$ cat src/rtl/hspi_tx_frame_gen.sv
// hspi_tx_frame_gen
//   Turns each rising edge of the HSPI TX trigger into one framed burst on a
//   valid/ready stream: a header word, PAY_LEN payload words and a checksum word.
//   A request that arrives while a frame is in flight is held as one pending
//   request; any further request is counted as dropped.
//
// Optional build macro:
//   PATTERN_LFSR_EN  payload words come from a free-running 32-bit Galois LFSR
//                    instead of the word-index counter pattern.
//
// Ports:
//   clk_15MHz  in   clock, rising edge
//   rst_n      in   asynchronous active-low reset
//   trig_in    in   asynchronous trigger level; rising edge requests a frame
//   enable     in   0 ignores new requests (an in-flight or pending frame still runs)
//   out_data   out  stream word (DATA_W bits, upper bits above 31 are zero)
//   out_valid  out  out_data valid
//   out_ready  in   downstream accepts when out_valid & out_ready
//   out_last   out  marks the checksum word
//   busy       out  FSM not idle
//   frame_cnt  out  completed frames, wraps
//   drop_cnt   out  dropped requests, saturates at 0xFF
module hspi_tx_frame_gen #(
  parameter int unsigned DATA_W  = 32,
  parameter int unsigned PAY_LEN = 64,
  parameter int unsigned GAP_CYC = 4
) (
  input  logic              clk_15MHz,
  input  logic              rst_n,
  input  logic              trig_in,
  input  logic              enable,
  output logic [DATA_W-1:0] out_data,
  output logic              out_valid,
  input  logic              out_ready,
  output logic              out_last,
  output logic              busy,
  output logic [15:0]       frame_cnt,
  output logic [7:0]        drop_cnt
);

  typedef enum logic [2:0] {StIdle, StHdr, StPay, StSum, StGap} state_e;

  state_e state_q, state_d;

  logic s1_q, s2_q, s3_q;
  logic trig_edge, req, hs;

  logic [15:0]       idx_q, idx_d;
  logic [7:0]        gap_q, gap_d;
  logic [31:0]       sum_q, sum_d;
  logic              pending_q, pending_d;
  logic [15:0]       frame_q, frame_d;
  logic [7:0]        drop_q, drop_d;
  logic [15:0]       seq_q, seq_d;

  logic [DATA_W-1:0] out_data_q, out_data_d;
  logic              out_valid_q, out_valid_d;
  logic              out_last_q, out_last_d;

`ifdef PATTERN_LFSR_EN
  localparam logic [31:0] LfsrTaps = 32'h8020_0003;
  logic [31:0] lfsr_q, lfsr_d;
`endif

  // Two-flop synchronizer plus one delay stage for edge detection.
  always_ff @(posedge clk_15MHz or negedge rst_n) begin
    if (!rst_n) begin
      s1_q <= 1'b0;
      s2_q <= 1'b0;
      s3_q <= 1'b0;
    end else begin
      s1_q <= trig_in;
      s2_q <= s1_q;
      s3_q <= s2_q;
    end
  end

  assign trig_edge = s2_q & ~s3_q;
  assign req       = trig_edge & enable;
  assign hs        = out_valid_q & out_ready;

  always_comb begin
    state_d   = state_q;
    idx_d     = idx_q;
    gap_d     = gap_q;
    sum_d     = sum_q;
    pending_d = pending_q;
    frame_d   = frame_q;
    drop_d    = drop_q;
    seq_d     = seq_q;
`ifdef PATTERN_LFSR_EN
    lfsr_d    = lfsr_q;
`endif

    // Any non-idle state counts as busy, including the SUM handshake cycle.
    if (req && (state_q != StIdle)) begin
      if (!pending_q) begin
        pending_d = 1'b1;
      end else if (drop_q != 8'hFF) begin
        drop_d = drop_q + 8'd1;
      end
    end

    case (state_q)
      StIdle: begin
        if (pending_q || req) begin
          state_d   = StHdr;
          // Pending is consumed first; a simultaneous fresh request takes its place.
          pending_d = pending_q & req;
          sum_d     = '0;
          idx_d     = '0;
        end
      end
      StHdr: begin
        if (hs) begin
          sum_d   = sum_q + out_data_q[31:0];
          idx_d   = '0;
          state_d = StPay;
        end
      end
      StPay: begin
        if (hs) begin
          sum_d = sum_q + out_data_q[31:0];
`ifdef PATTERN_LFSR_EN
          lfsr_d = (lfsr_q >> 1) ^ (lfsr_q[0] ? LfsrTaps : 32'h0);
`endif
          if (idx_q == 16'(PAY_LEN - 1)) begin
            state_d = StSum;
          end else begin
            idx_d = idx_q + 16'd1;
          end
        end
      end
      StSum: begin
        if (hs) begin
          frame_d = frame_q + 16'd1;
          seq_d   = seq_q + 16'd1;
          gap_d   = '0;
          state_d = (GAP_CYC == 0) ? StIdle : StGap;
        end
      end
      StGap: begin
        if (gap_q == 8'(GAP_CYC - 1)) begin
          state_d = StIdle;
        end else begin
          gap_d = gap_q + 8'd1;
        end
      end
      default: state_d = StIdle;
    endcase
  end

  // Stream outputs are registered from the next state, so a word is recomputed
  // identically (and thus held) whenever no handshake moves the FSM.
  always_comb begin
    out_valid_d = (state_d == StHdr) || (state_d == StPay) || (state_d == StSum);
    out_last_d  = (state_d == StSum);
    out_data_d  = '0;
    case (state_d)
      StHdr: out_data_d[31:0] = {16'hA55A, seq_q};
`ifdef PATTERN_LFSR_EN
      StPay: out_data_d[31:0] = lfsr_d;
`else
      StPay: out_data_d[15:0] = idx_d;
`endif
      StSum: out_data_d[31:0] = sum_d;
      default: out_data_d = '0;
    endcase
  end

  always_ff @(posedge clk_15MHz or negedge rst_n) begin
    if (!rst_n) begin
      state_q     <= StIdle;
      idx_q       <= '0;
      gap_q       <= '0;
      sum_q       <= '0;
      pending_q   <= 1'b0;
      frame_q     <= '0;
      drop_q      <= '0;
      seq_q       <= '0;
      out_data_q  <= '0;
      out_valid_q <= 1'b0;
      out_last_q  <= 1'b0;
    end else begin
      state_q     <= state_d;
      idx_q       <= idx_d;
      gap_q       <= gap_d;
      sum_q       <= sum_d;
      pending_q   <= pending_d;
      frame_q     <= frame_d;
      drop_q      <= drop_d;
      seq_q       <= seq_d;
      out_data_q  <= out_data_d;
      out_valid_q <= out_valid_d;
      out_last_q  <= out_last_d;
    end
  end

`ifdef PATTERN_LFSR_EN
  // Not cleared between frames; only reset restarts the sequence.
  always_ff @(posedge clk_15MHz or negedge rst_n) begin
    if (!rst_n) begin
      lfsr_q <= 32'h0000_0001;
    end else begin
      lfsr_q <= lfsr_d;
    end
  end
`endif

  assign out_data  = out_data_q;
  assign out_valid = out_valid_q;
  assign out_last  = out_last_q;
  assign busy      = (state_q != StIdle);
  assign frame_cnt = frame_q;
  assign drop_cnt  = drop_q;

endmodule

$ cat config.mk
export PLATFORM = ihp-sg13g2
export DESIGN_NAME = hspi_tx_frame_gen
export DESIGN_NICKNAME = d
export VERILOG_FILES = /design/src/rtl/hspi_tx_frame_gen.sv
export SDC_FILE = /design/constraint.sdc
export NUM_CORES = 1
export LEC_CHECK = 0
export BUFFER_PORTS_ARGS = -buffer_cell sg13g2_buf_2
export CORE_UTILIZATION = 40
export CTS_CLUSTER_DIAMETER = 60
export CTS_CLUSTER_SIZE = 8
export DETAILED_ROUTE_END_ITERATION = 12
export GPL_ROUTABILITY_DRIVEN = 0
export PLACE_DENSITY = 0.61
export SYNTH_ARGS = -nofsm -noshare
export SYNTH_HDL_FRONTEND = slang
export SYNTH_SLANG_ARGS = --single-unit
$ cat constraint.sdc
create_clock -name clk_15MHz -period 2.85 [get_ports clk_15MHz]
set_input_delay 0.1425 -clock clk_15MHz [delete_from_list [all_inputs] [get_ports clk_15MHz]]
set_output_delay 0.1425 -clock clk_15MHz [all_outputs]
set_load 0.005 [all_outputs]
==> summary.txt, run 1 <==
Critical path
  – Critical Path RT: 3080 ps
  – Critical-path cell list: xnor2_1, nor4_1, nand2b_2, o21ai_1, a21oi_2, a221oi_1, buf_1, a221oi_1, nor4_1, nor4_2, o21ai_1, and3_1, o21ai_1, a221oi_1
  – CP max-delay cell: nor4_1
  – CP top delay family: compound AO/OA/AOI/OAI gates
  – Worst setup SP type: flop
  – CP Data Arrival Time: approximately 2800 ps
  – CP max stage delay: 300 ps
  – Critical-path maximum fanout: 8
  – Kind of critical path: flop to flop
  – Critical path endpoint category: flop
  – Worst path buffer plus inverter count: 1
  – Reg2reg setup slack: 230 ps
  – CP startpoint: out_data[10]
  – R2r startpoint: out_data[10]

Routing
  – Metal4 wire len: 336 um
  – Vias post-DR: 5854
  – Metal3 Routed Length: 10800 um
  – Final WL: 24100 um
  – Post-route ant nets: 0
  – Metal2 Routed Length: around 13000 um
  – DR pass1 iterations: 4
  – # DRC: 0
  – Iteration-0 DRC Markers: 240
  – Via density: 6.09
  – Highest metal used: Metal4
  – Wire per inst: 25.1 um

CTS
  – Root Driver: buf_8
  – TritonCTS buffer count: 49
  – Hold-fix buffer count after cts: 2
  – Clock-pin slew on the worst setup and hold paths: 20 ps
  – CTS Buffer Depth: 3
  – Clock Sinks: 137
  – H-tree depth: 5
  – # Post-CTS Setup Buffers: 0
  – Clock Latency Late Sink: 370 ps
  – CTS resizes: 0
  – CTS tree: done

Timing
  – Hold_ws: 30.7 ps
  – RSZ-0062 raised after global routing: false
  – Fin crit period: about 2600 ps
  – Least-Margin Pin Slew: 541 ps
  – Setup TNS: 0 ps
  – Fin Clk Skew: around 8.5 ps
  – Setup-failing EPs final: 0
  – Max Clk Rate: about 380 MHz
  – Fin. Hold Viols: 0
  – Max-fanout violation count: 1
  – Slew Limit Headroom: roughly four fifths
  – Final max-slew violation count: 0
  – Period utilization: 91.9%

Worst hold path
  – Hold Path Class: input pin to async pin

GRT
  – Vias in the first global route: 6005
  – GRT Residual Overflow: 0
  – All-Layer GR Usage: 6.71%
  – Pin count of the biggest net entering global routing: 17
  – First-pass GRT wire length: ~38000 um
  – Initial antenna violation count: 0

Synth
  – Syn. warnings: 1
  – Top post-synthesis cells by count: 137 x dfrbpq_1, 89 x nor2_1, 73 x nand2_1
  – Area contributors post-synth: dfrbpq_1 48%, xnor2_1 5.7%, nor2_1 4.7%
  – Count leader, synth: dfrbpq_1
  – Post-synth top area share: 48.4%
  – Post-synth top area cell: dfrbpq_1
  – Post-Syn Area: between 0.01 and 0.015 sq mm
  – Seq cells post-synth: about 140
  – Synth Instances: 841
  – Synth cell types: 39
  – Main synth FF type: dfrbpq_1
  – Synthesized area per cell: 16.5 sq um
  – Fraction of the yosys area taken by sequential cells: 48.4%
  – Syn Nets: 846

Floorplanning
  – Die height: 221 um
  – Tapcells: 0
  – Die area: 0.0489 sq mm
  – Cell row count: 48
  – Core area: 0.0337 sq mm
  – Die Wd: 221 um
  – Io pins: 64
  – Initial Util: 41.1%

Run status
  – Failing checks: max-fanout violations
  – Run status: finished, violations left

Place
  – Count of input and output buffers: 63
  – Inst Count DP: 902
  – Hpwl dp: 18100 um

Power and ir drop
  – Total power divided by cell area: 418 mW/mm^2
  – Static leakage: 1210 nW
  – Worst vdd ir: 0.00585 V

Cells and area
  – Ratio of cells with drive above 1 in the final layout: 13.6%
  – N_diodes: 0
  – # fillers: 1955
  – Area Overhead vs Synth: 13.9%
  – Layout Cells excl Fill: 962
  – Layout Nets: 960

Flow run
  – Total of max-cap violations: 0
==> flip-flops by register name (all words and copies together) (netlist names), 3 cells and up <==
register	cells
out_data	32
sum_q	32
frame_cnt	16
idx_q	16
seq_q	16
drop_cnt	8
gap_q	8
state_q	3
==> power by group <==
part           internal [mW]  switching, mW
logic                  0.417          0.684
registers               2.95          0.184
clock network           1.67          0.692
total                   5.04           1.56
==> kinds of logic after synthesis <==
| kind of cell | Yosys count | synth area share [%] |
|---|---|---|
| simple gates | 318 | 20.3 |
| compound gates | 177 | 13.1 |
| flops | 137 | 48.4 |
| buf+inv | 100 | 6.27 |
| xor+xnor | 90 | 9.42 |
| mux | 19 | 2.49 |
==> per-layer routing <==
metal | global-route usage, % | up-vias
Metal1 | - | 3176
Metal2 | 16.3 | 2619
Metal3 | 11.0 | 59
Metal4 | 0 | 0
Metal5 | 0 | -
==> area by class of cell <==
cell class                 count  area [sq um]  share of cell area, %
clock buffer                  49          1500                   9.52
clock inverter                 9          49.0                  0.310
inverter                      44           240                   1.52
multi-input combinational    604          6290                   39.8
sequential                   137          6710                   42.5
timing repair buffer         119          1000                   6.33
==> cell usage in the layout (no fill, tap or decap), types with 5 or more instances in the layout <==
cell      netlist  final
dfrbpq_1      137    137
nor2_1         89     89
nand2_1        73     73
buf_2           6     65
o21ai_1        63     63
xnor2_1        54     54
inv_1          44     53
a21oi_1        52     52
buf_1          35     52
xor2_1         36     36
nand3_1        34     34
buf_8           8     33
a21o_1         31     31
and2_1         28     28
mux2_1         19     19
a22oi_1        18     18
nor3_1         17     17
buf_16          1     16
a221oi_1       10     10
nand2b_1        9      9
or2_1           9      9
nor4_1          8      8
or3_1           7      7
nand3b_1        6      6
nand4_1         6      6
and4_1          6      6
nor2b_1         5      5
==> metrics by stage <==
| step | setup WS [ps] | utilization (%) | cell area [sq um] | power (mW) |
|---|---|---|---|---|
| 3_3_place_gp | 321 | 42.2 | 14200 | 4.26 |
| 5_1_grt | 29.0 | 46.9 | 15800 | 6.91 |
| 3_5_place_dp | 233 | 42.2 | 14200 | 4.27 |
| 2_1_floorplan | 589 | - | 13900 | 3.86 |
| 6_report | 232 | 46.9 | 15800 | 6.60 |
| 4_1_cts | 216 | 46.9 | 15800 | 6.66 |
==> final timing paths <==
check	endpoint	depth (start not counted)
setup / recovery	out_data[30]	14
hold / removal	frame_cnt[10]	1
setup reg to reg	out_data[30]	14
hold reg to reg	s2_q	0
max in group asynchronous	out_data[27]	5
min in group clk_15MHz	seq_q[0]	3
No activity file was read; power rests on OpenSTA's default activity.
==> inputs of run 2 (changes only) <==
- CORE_MARGIN: not set -> 20
- TNS_END_PERCENT: not set -> 50
- clock period: 2.85 -> 3.3 ns (I/O delays scaled with it)
==> run 2 against run 1 <==
Worst hold slack improved by 3.9 ps. Clock power decreased by 13%. Power decreased by 14%. Largest power group unchanged. Highest routed layer unchanged. The flow still finishes with violations (max-fanout violations). Critical path depth decreased by 1. Register-to-register slack improved by 330 ps. Routed wire length increased by 0.29%. Critical endpoint unchanged. Design area decreased by 0.31%. First-iteration DRC count decreased by 7.5%.
==> summary.txt, run 2 (synthesis results as in run 1) <==
Run status
  – Run status: finished, violations left
  – Failing checks: max-fanout violations

CTS
  – # Post-CTS Setup Buffers: 0 (unchanged)
  – Clock Latency Late Sink: 370 ps (about the same)
  – Root Driver: buf_8
  – Clock-pin slew on the worst setup and hold paths: 30 ps (about the same)
  – TritonCTS buffer count: 49 (unchanged)
  – H-tree depth: 5 (unchanged)
  – CTS tree: done
  – Hold-fix buffer count after cts: 1 (-1)
  – CTS Buffer Depth: 3 (unchanged)
  – Clock Sinks: 137 (unchanged)
  – CTS resizes: 0 (unchanged)

Critical path
  – CP max-delay cell: a221oi_1
  – CP max stage delay: 380 ps (+80 ps)
  – Critical-path maximum fanout: 8 (unchanged)
  – End of the worst register-to-register path: out_data[30]
  – CP Data Arrival Time: 2970 ps (+130 ps)
  – Crit path depth: 13 (-1)
  – Crit path to: out_data[30]
  – Critical Path RT: 3530 ps (+450 ps)
  – Worst path buffer plus inverter count: 0 (-1)
  – CP startpoint: out_data[10]
  – Worst setup SP type: flop
  – Kind of critical path: flop to flop
  – Critical path endpoint category: flop
  – R2r startpoint: out_data[10]
  – Reg2reg setup slack: 560 ps (+330 ps)
  – R2R depth: 13 (-1)
  – CP top delay family: compound AO/OA/AOI/OAI gates
  – Critical-path cell list: xnor2_1, nor4_1, nand2b_2, o21ai_1, a21oi_2, a221oi_1, a221oi_1, nor4_1, nor4_2, o21ai_1, and3_1, o21ai_1, a221oi_1

Routing
  – Via density: 6.22 (+2.3%)
  – Wire per inst: 25.3 um (+0.82%)
  – Metal3 Routed Length: 11200 um (+2.9%)
  – Vias post-DR: 5957 (+1.8%)
  – Final WL: 24200 um (+0.29%)
  – Post-route ant nets: 0 (unchanged)
  – Iteration-0 DRC Markers: 222 (-7.5%)
  – Metal4 wire len: 484 um (+44%)
  – DR pass1 iterations: 4 (unchanged)
  – Highest metal used: Metal4
  – Metal2 Routed Length: 12500 um (-3.1%)
  – # DRC: 0 (unchanged)

GRT
  – Initial antenna violation count: 0 (unchanged)
  – First-pass GRT wire length: 37900 um (-1.1%)
  – GRT Residual Overflow: 0 (unchanged)
  – All-Layer GR Usage: 6.30% (-0.40 points)
  – Vias in the first global route: 5988 (-0.28%)
  – Pin count of the biggest net entering global routing: 17 (unchanged)

Timing
  – Least-Margin Pin Slew: 413 ps (-128 ps)
  – Period utilization: 82.9% (-9.0 points)
  – RSZ-0062 raised after global routing: false
  – Setup-failing EPs final: 0 (unchanged)
  – Setup TNS: 0 ps (unchanged)
  – Max-fanout violation count: 1 (unchanged)
  – Fin crit period: 2740 ps (+118 ps)
  – Slew Limit Headroom: 83.5% (+5.1 points)
  – Max Clk Rate: 365 MHz (-4.3%)
  – Final max-slew violation count: 0 (unchanged)
  – Fin. Hold Viols: 0 (unchanged)
  – Fin Clk Skew: 6.12 ps (-2.34 ps)
  – Hold_ws: 34.6 ps (+3.86 ps)

Power and ir drop
  – Total power draw: 5.70 mW (-14%)
  – Worst vdd ir: 0.00455 V (-22%)
  – Total power divided by cell area: 362 mW/mm^2 (-13%)
  – Static leakage: 1220 nW (+0.44%)

Cells and area
  – Utilization after layout: 46.7% (-0.15 points)
  – Area Overhead vs Synth: 13.5%
  – # fillers: 1949 (-0.31%)
  – FF+latch area: 0.00671 sq mm (unchanged)
  – Most common cell after layout, fill and taps aside: dfrbpq_1
  – Multi-input logic area: 0.00629 sq mm (unchanged)
  – Layout Nets: 955 (-0.52%)
  – Commonest non-fill, non-tap cells in the layout: 137 x dfrbpq_1, 89 x nor2_1, 73 x nand2_1
  – N_diodes: 0 (unchanged)
  – Ratio of cells with drive above 1 in the final layout: 13.5% (-0.14 points)

Floorplanning
  – Initial Util: 41.1% (unchanged)
  – Core area: 0.0337 sq mm (unchanged)
  – Cell row count: 48 (unchanged)
  – Die height: 226 um (+2.3%)
  – Die Wd: 226 um (+2.3%)
  – Die area: 0.0512 sq mm (+4.6%)
  – Tapcells: 0 (unchanged)
  – Io pins: 64 (unchanged)

Place
  – Hpwl dp: 18200 um (+0.70%)
  – Count of input and output buffers: 63 (unchanged)

Worst hold path
  – Hold path start: enable
  – Hold Path Class: input pin to flop
  – Hold Path Stages: 3

Flow run
  – Total of max-cap violations: 0 (unchanged)
## run 2: worst min-delay path by stage
stage	to
floorplan	s2_q
CTS	pending_q
global route	pending_q
detailed placement	s2_q
global placement	s2_q
finish	pending_q
## run 2: final cells by class
cell class | count | area share [%]
sequential | 137 | 42.6
inverter | 44 | 1.52
clock inverter | 9 | 0.311
clock buffer | 49 | 9.55
timing repair buffer | 114 | 6.04
multi-input combinational | 604 | 39.9
## run 2: tightest hold or removal path: stages
cell,delay (ps)
buf_2,60
nand3b_1,70
a21oi_1,70
## run 2: metal layers
layer | vias up | GRT usage, %
Metal1 | 3176 | -
Metal2 | 2703 | 15.1
Metal3 | 78 | 10.6
Metal4 | 0 | 0
Metal5 | - | 0
## run 2: report_power, final
group          internal, mW  switching, mW
Clock                  1.44          0.602
Sequential             2.55          0.160
Combinational         0.355          0.582
## run 2: metrics by stage
stage                     area, sq um  cells  worst slack [ps]
after floorplan                 13900    841              1040
after global placement          14200    898               663
after detailed placement        14200    898               564
after CTS                       15700    957               554
after global routing            15700    957               277
final                           15700    957               564
==> inputs of run 3 (changes only) <==
- clock period: 3.3 -> 2.8 ns (I/O delays scaled with it)
==> run 3 against run 2 <==
The flow still finishes with violations (max-fanout violations). Non-clock buffer count is 2 higher. Power is 18% higher. Setup slack worse by 310 ps. Flip-flop and latch count stayed put. Fmax is 7.6% higher. Combinational power is 20% higher. Critical path depth is 2 higher. Via count is 0.59% lower. Worst hold slack worse by 6.2 ps. Critical path type unchanged. Largest power group unchanged.
==> summary.txt, run 3 (synthesis results as in run 1) <==
Cells and area
  – Layout Nets: 957 (+0.21%)
  – Final instance area: 0.0158 sq mm (+0.30%)
  – Most common cell after layout, fill and taps aside: dfrbpq_1
  – N_diodes: 0 (unchanged)
  – Ratio of cells with drive above 1 in the final layout: 13.8% (+0.28 points)
  – Area Overhead vs Synth: 13.9%
  – Layout Cells excl Fill: 959 (+0.21%)
  – Commonest non-fill, non-tap cells in the layout: 137 x dfrbpq_1, 89 x nor2_1, 73 x nand2_1

Floorplanning
  – Die Wd: 226 um (unchanged)
  – Io pins: 64 (unchanged)
  – Die area: 0.0512 sq mm (unchanged)
  – Tapcells: 0 (unchanged)
  – Core area: 0.0337 sq mm (unchanged)
  – Cell row count: 48 (unchanged)
  – Die height: 226 um (unchanged)
  – Initial Util: 41.1% (unchanged)

Critical path
  – CP startpoint: out_data[14]
  – Reg2reg setup slack: 260 ps (-310 ps)
  – Critical-path cell list: and2_1, a221oi_1, o21ai_1, a21oi_1, o21ai_1, o21ai_1, a221oi_1, buf_1, a221oi_1, nor4_2, nor4_2, nor2_2, a221oi_1, mux2_1, mux2_1
  – Worst setup SP type: flop
  – CP Data Arrival Time: 2790 ps (-180 ps)
  – CP dominant cell by count: a221oi_1
  – Kind of critical path: flop to flop
  – R2r startpoint: out_data[14]
  – Critical Path RT: 3050 ps (-480 ps)
  – Critical-path maximum fanout: 7 (-1)
  – CP max-delay cell: a221oi_1
  – R2R depth: 15 (+2)
  – Critical path endpoint category: flop
  – Crit path to: sum_q[31]
  – End of the worst register-to-register path: sum_q[31]
  – CP max stage delay: 270 ps (-110 ps)

CTS
  – Root Driver: buf_8
  – Clock Sinks: 137 (unchanged)
  – CTS tree: done
  – CTS Buffer Depth: 3 (unchanged)
  – H-tree depth: 5 (unchanged)
  – Clock Latency Late Sink: 380 ps (about the same)
  – # Post-CTS Setup Buffers: 0 (unchanged)
  – Clock-pin slew on the worst setup and hold paths: 30 ps (about the same)
  – TritonCTS buffer count: 49 (unchanged)

Power and ir drop
  – Sw frac: 23.9% (+0.29 points)
  – Int Power: 5.13 mW (+18%)
  – Total power divided by cell area: 427 mW/mm^2 (+18%)
  – Static leakage: 1210 nW (-0.55%)
  – Total power draw: 6.74 mW (+18%)
  – Logic pwr share: 16.7% (+0.2 points)
  – Worst vdd ir: 0.00558 V (+23%)
  – Sw power: 1.61 mW (+20%)
  – Share of power burned in registers: 47.4% (-0.2 points)
  – Clk network pwr share: 36.0% (about the same)

Timing
  – Fin crit period: 2540 ps (-193 ps)
  – Final worst slack: 257 ps (-307 ps)
  – Fin. Hold Viols: 0 (unchanged)
  – Slew Limit Headroom: 77.3% (-6.2 points)
  – Least-Margin Pin Slew: 568 ps (+155 ps)
  – Final max-slew violation count: 0 (unchanged)
  – Max Clk Rate: 393 MHz (+7.6%)
  – Fin Clk Skew: 16.3 ps (+10.2 ps)
  – Setup-failing EPs final: 0 (unchanged)
  – Max-fanout violation count: 1 (unchanged)
  – Period utilization: 90.8% (+7.9 points)

GRT
  – GRT Residual Overflow: 0 (unchanged)
  – Vias in the first global route: 6071 (+1.4%)
  – All-Layer GR Usage: 6.51% (+0.20 points)
  – First-pass GRT wire length: 39200 um (+3.5%)
  – Initial antenna violation count: 0 (unchanged)
  – Pin count of the biggest net entering global routing: 17 (unchanged)

Flow run
  – Total of max-cap violations: 0 (unchanged)

Run status
  – Failing checks: max-fanout violations
  – Run status: finished, violations left

Routing
  – Vias post-DR: 5922 (-0.59%)
  – Via density: 6.18 (-0.79%)
  – # DRC: 0 (unchanged)
  – Post-route ant nets: 0 (unchanged)
  – Final WL: 24900 um (+2.8%)
  – Wire per inst: 25.9 um (+2.6%)
  – DR pass1 iterations: 4 (unchanged)
  – Iteration-0 DRC Markers: 291 (+31%)

Place
  – Count of input and output buffers: 63 (unchanged)
  – Setup WS pre-CTS: 190 ps (-374 ps)
  – Placed inst area: 0.0142 sq mm (about the same)
  – Hpwl dp: 18700 um (+2.8%)
  – Inst Count DP: 899 (+0.11%)

Worst hold path
  – Hold Path Class: input pin to async pin
[run 3: cell count changes in the layout (fill, tap and decap cells not counted)]
cell and change:
dlygate4sd3_1 +1, nor4_1 -2, nor4_2 +2, buf_2 +1
[run 3: power groups by stage]
| stage | registers [mW] | logic (mW) | clock network, mW |
|---|---|---|---|
| 2_1_floorplan | 3.13 | 0.801 | 0 |
| 3_3_place_gp | 3.21 | 1.12 | 0 |
| 3_5_place_dp | 3.21 | 1.13 | 0 |
| 4_1_cts | 3.19 | 1.14 | 2.45 |
| 5_1_grt | 3.22 | 1.27 | 2.55 |
| 6_report | 3.19 | 1.12 | 2.42 |
[run 3: critical path, delay by kind of cell, from the launching register on]
kind	cells	cell delay, ps
compound gates	8	1160
buf+inv	1	140
mux	2	360
simple gates	4	510
flops	1	240
[run 3: metal layers]
layer	part of all wire (%)	wire length, um	track usage, %	vias to the layer above
Metal1	-	-	-	3177
Metal2	53	13200	15.4	2704
Metal3	46	11400	11.1	41
Metal5	0	0	0	-
Metal4	0.73	181	0	0
[run 3: worst min-delay path by stage]
stage	from	to	slack, ps	cells past startpoint
floorplan	trig_in	s1_q	170	0
global placement	s1_q	s2_q	190	0
detailed placement	s1_q	s2_q	190	0
CTS	rst_n	sum_q[4]	20	1
global route	rst_n	sum_q[4]	10	1
finish	rst_n	sum_q[4]	30	1
[run 3: cell type report]
type,instances,area (sq um)
multi-input combinational,604,6310
fill,1977,17900
clock buffer,49,1500
clock inverter,9,49.0
inverter,44,240
timing repair buffer,116,976
sequential,137,6710
[run 3: what timing repair did]
action / 4_1_cts / 5_1_grt
hold buffers: 2 / 0
setup endpoints to repair: 0 / 6
hold endpoints to repair: 2 / 0
resized for setup: 0 / 2
[run 3: through the flow]
| stage | hold slack, ps | utilization [%] | setup TNS [ps] |
|---|---|---|---|
| 4_1_cts | 23.5 | 46.8 | 0 |
| 2_1_floorplan | 172 | - | 0 |
| 3_5_place_dp | 187 | 42.1 | 0 |
| 5_1_grt | 15.0 | 46.9 | -7.99 |
| 3_3_place_gp | 186 | 42.1 | 0 |
| 6_report | 28.3 | 46.9 | 0 |
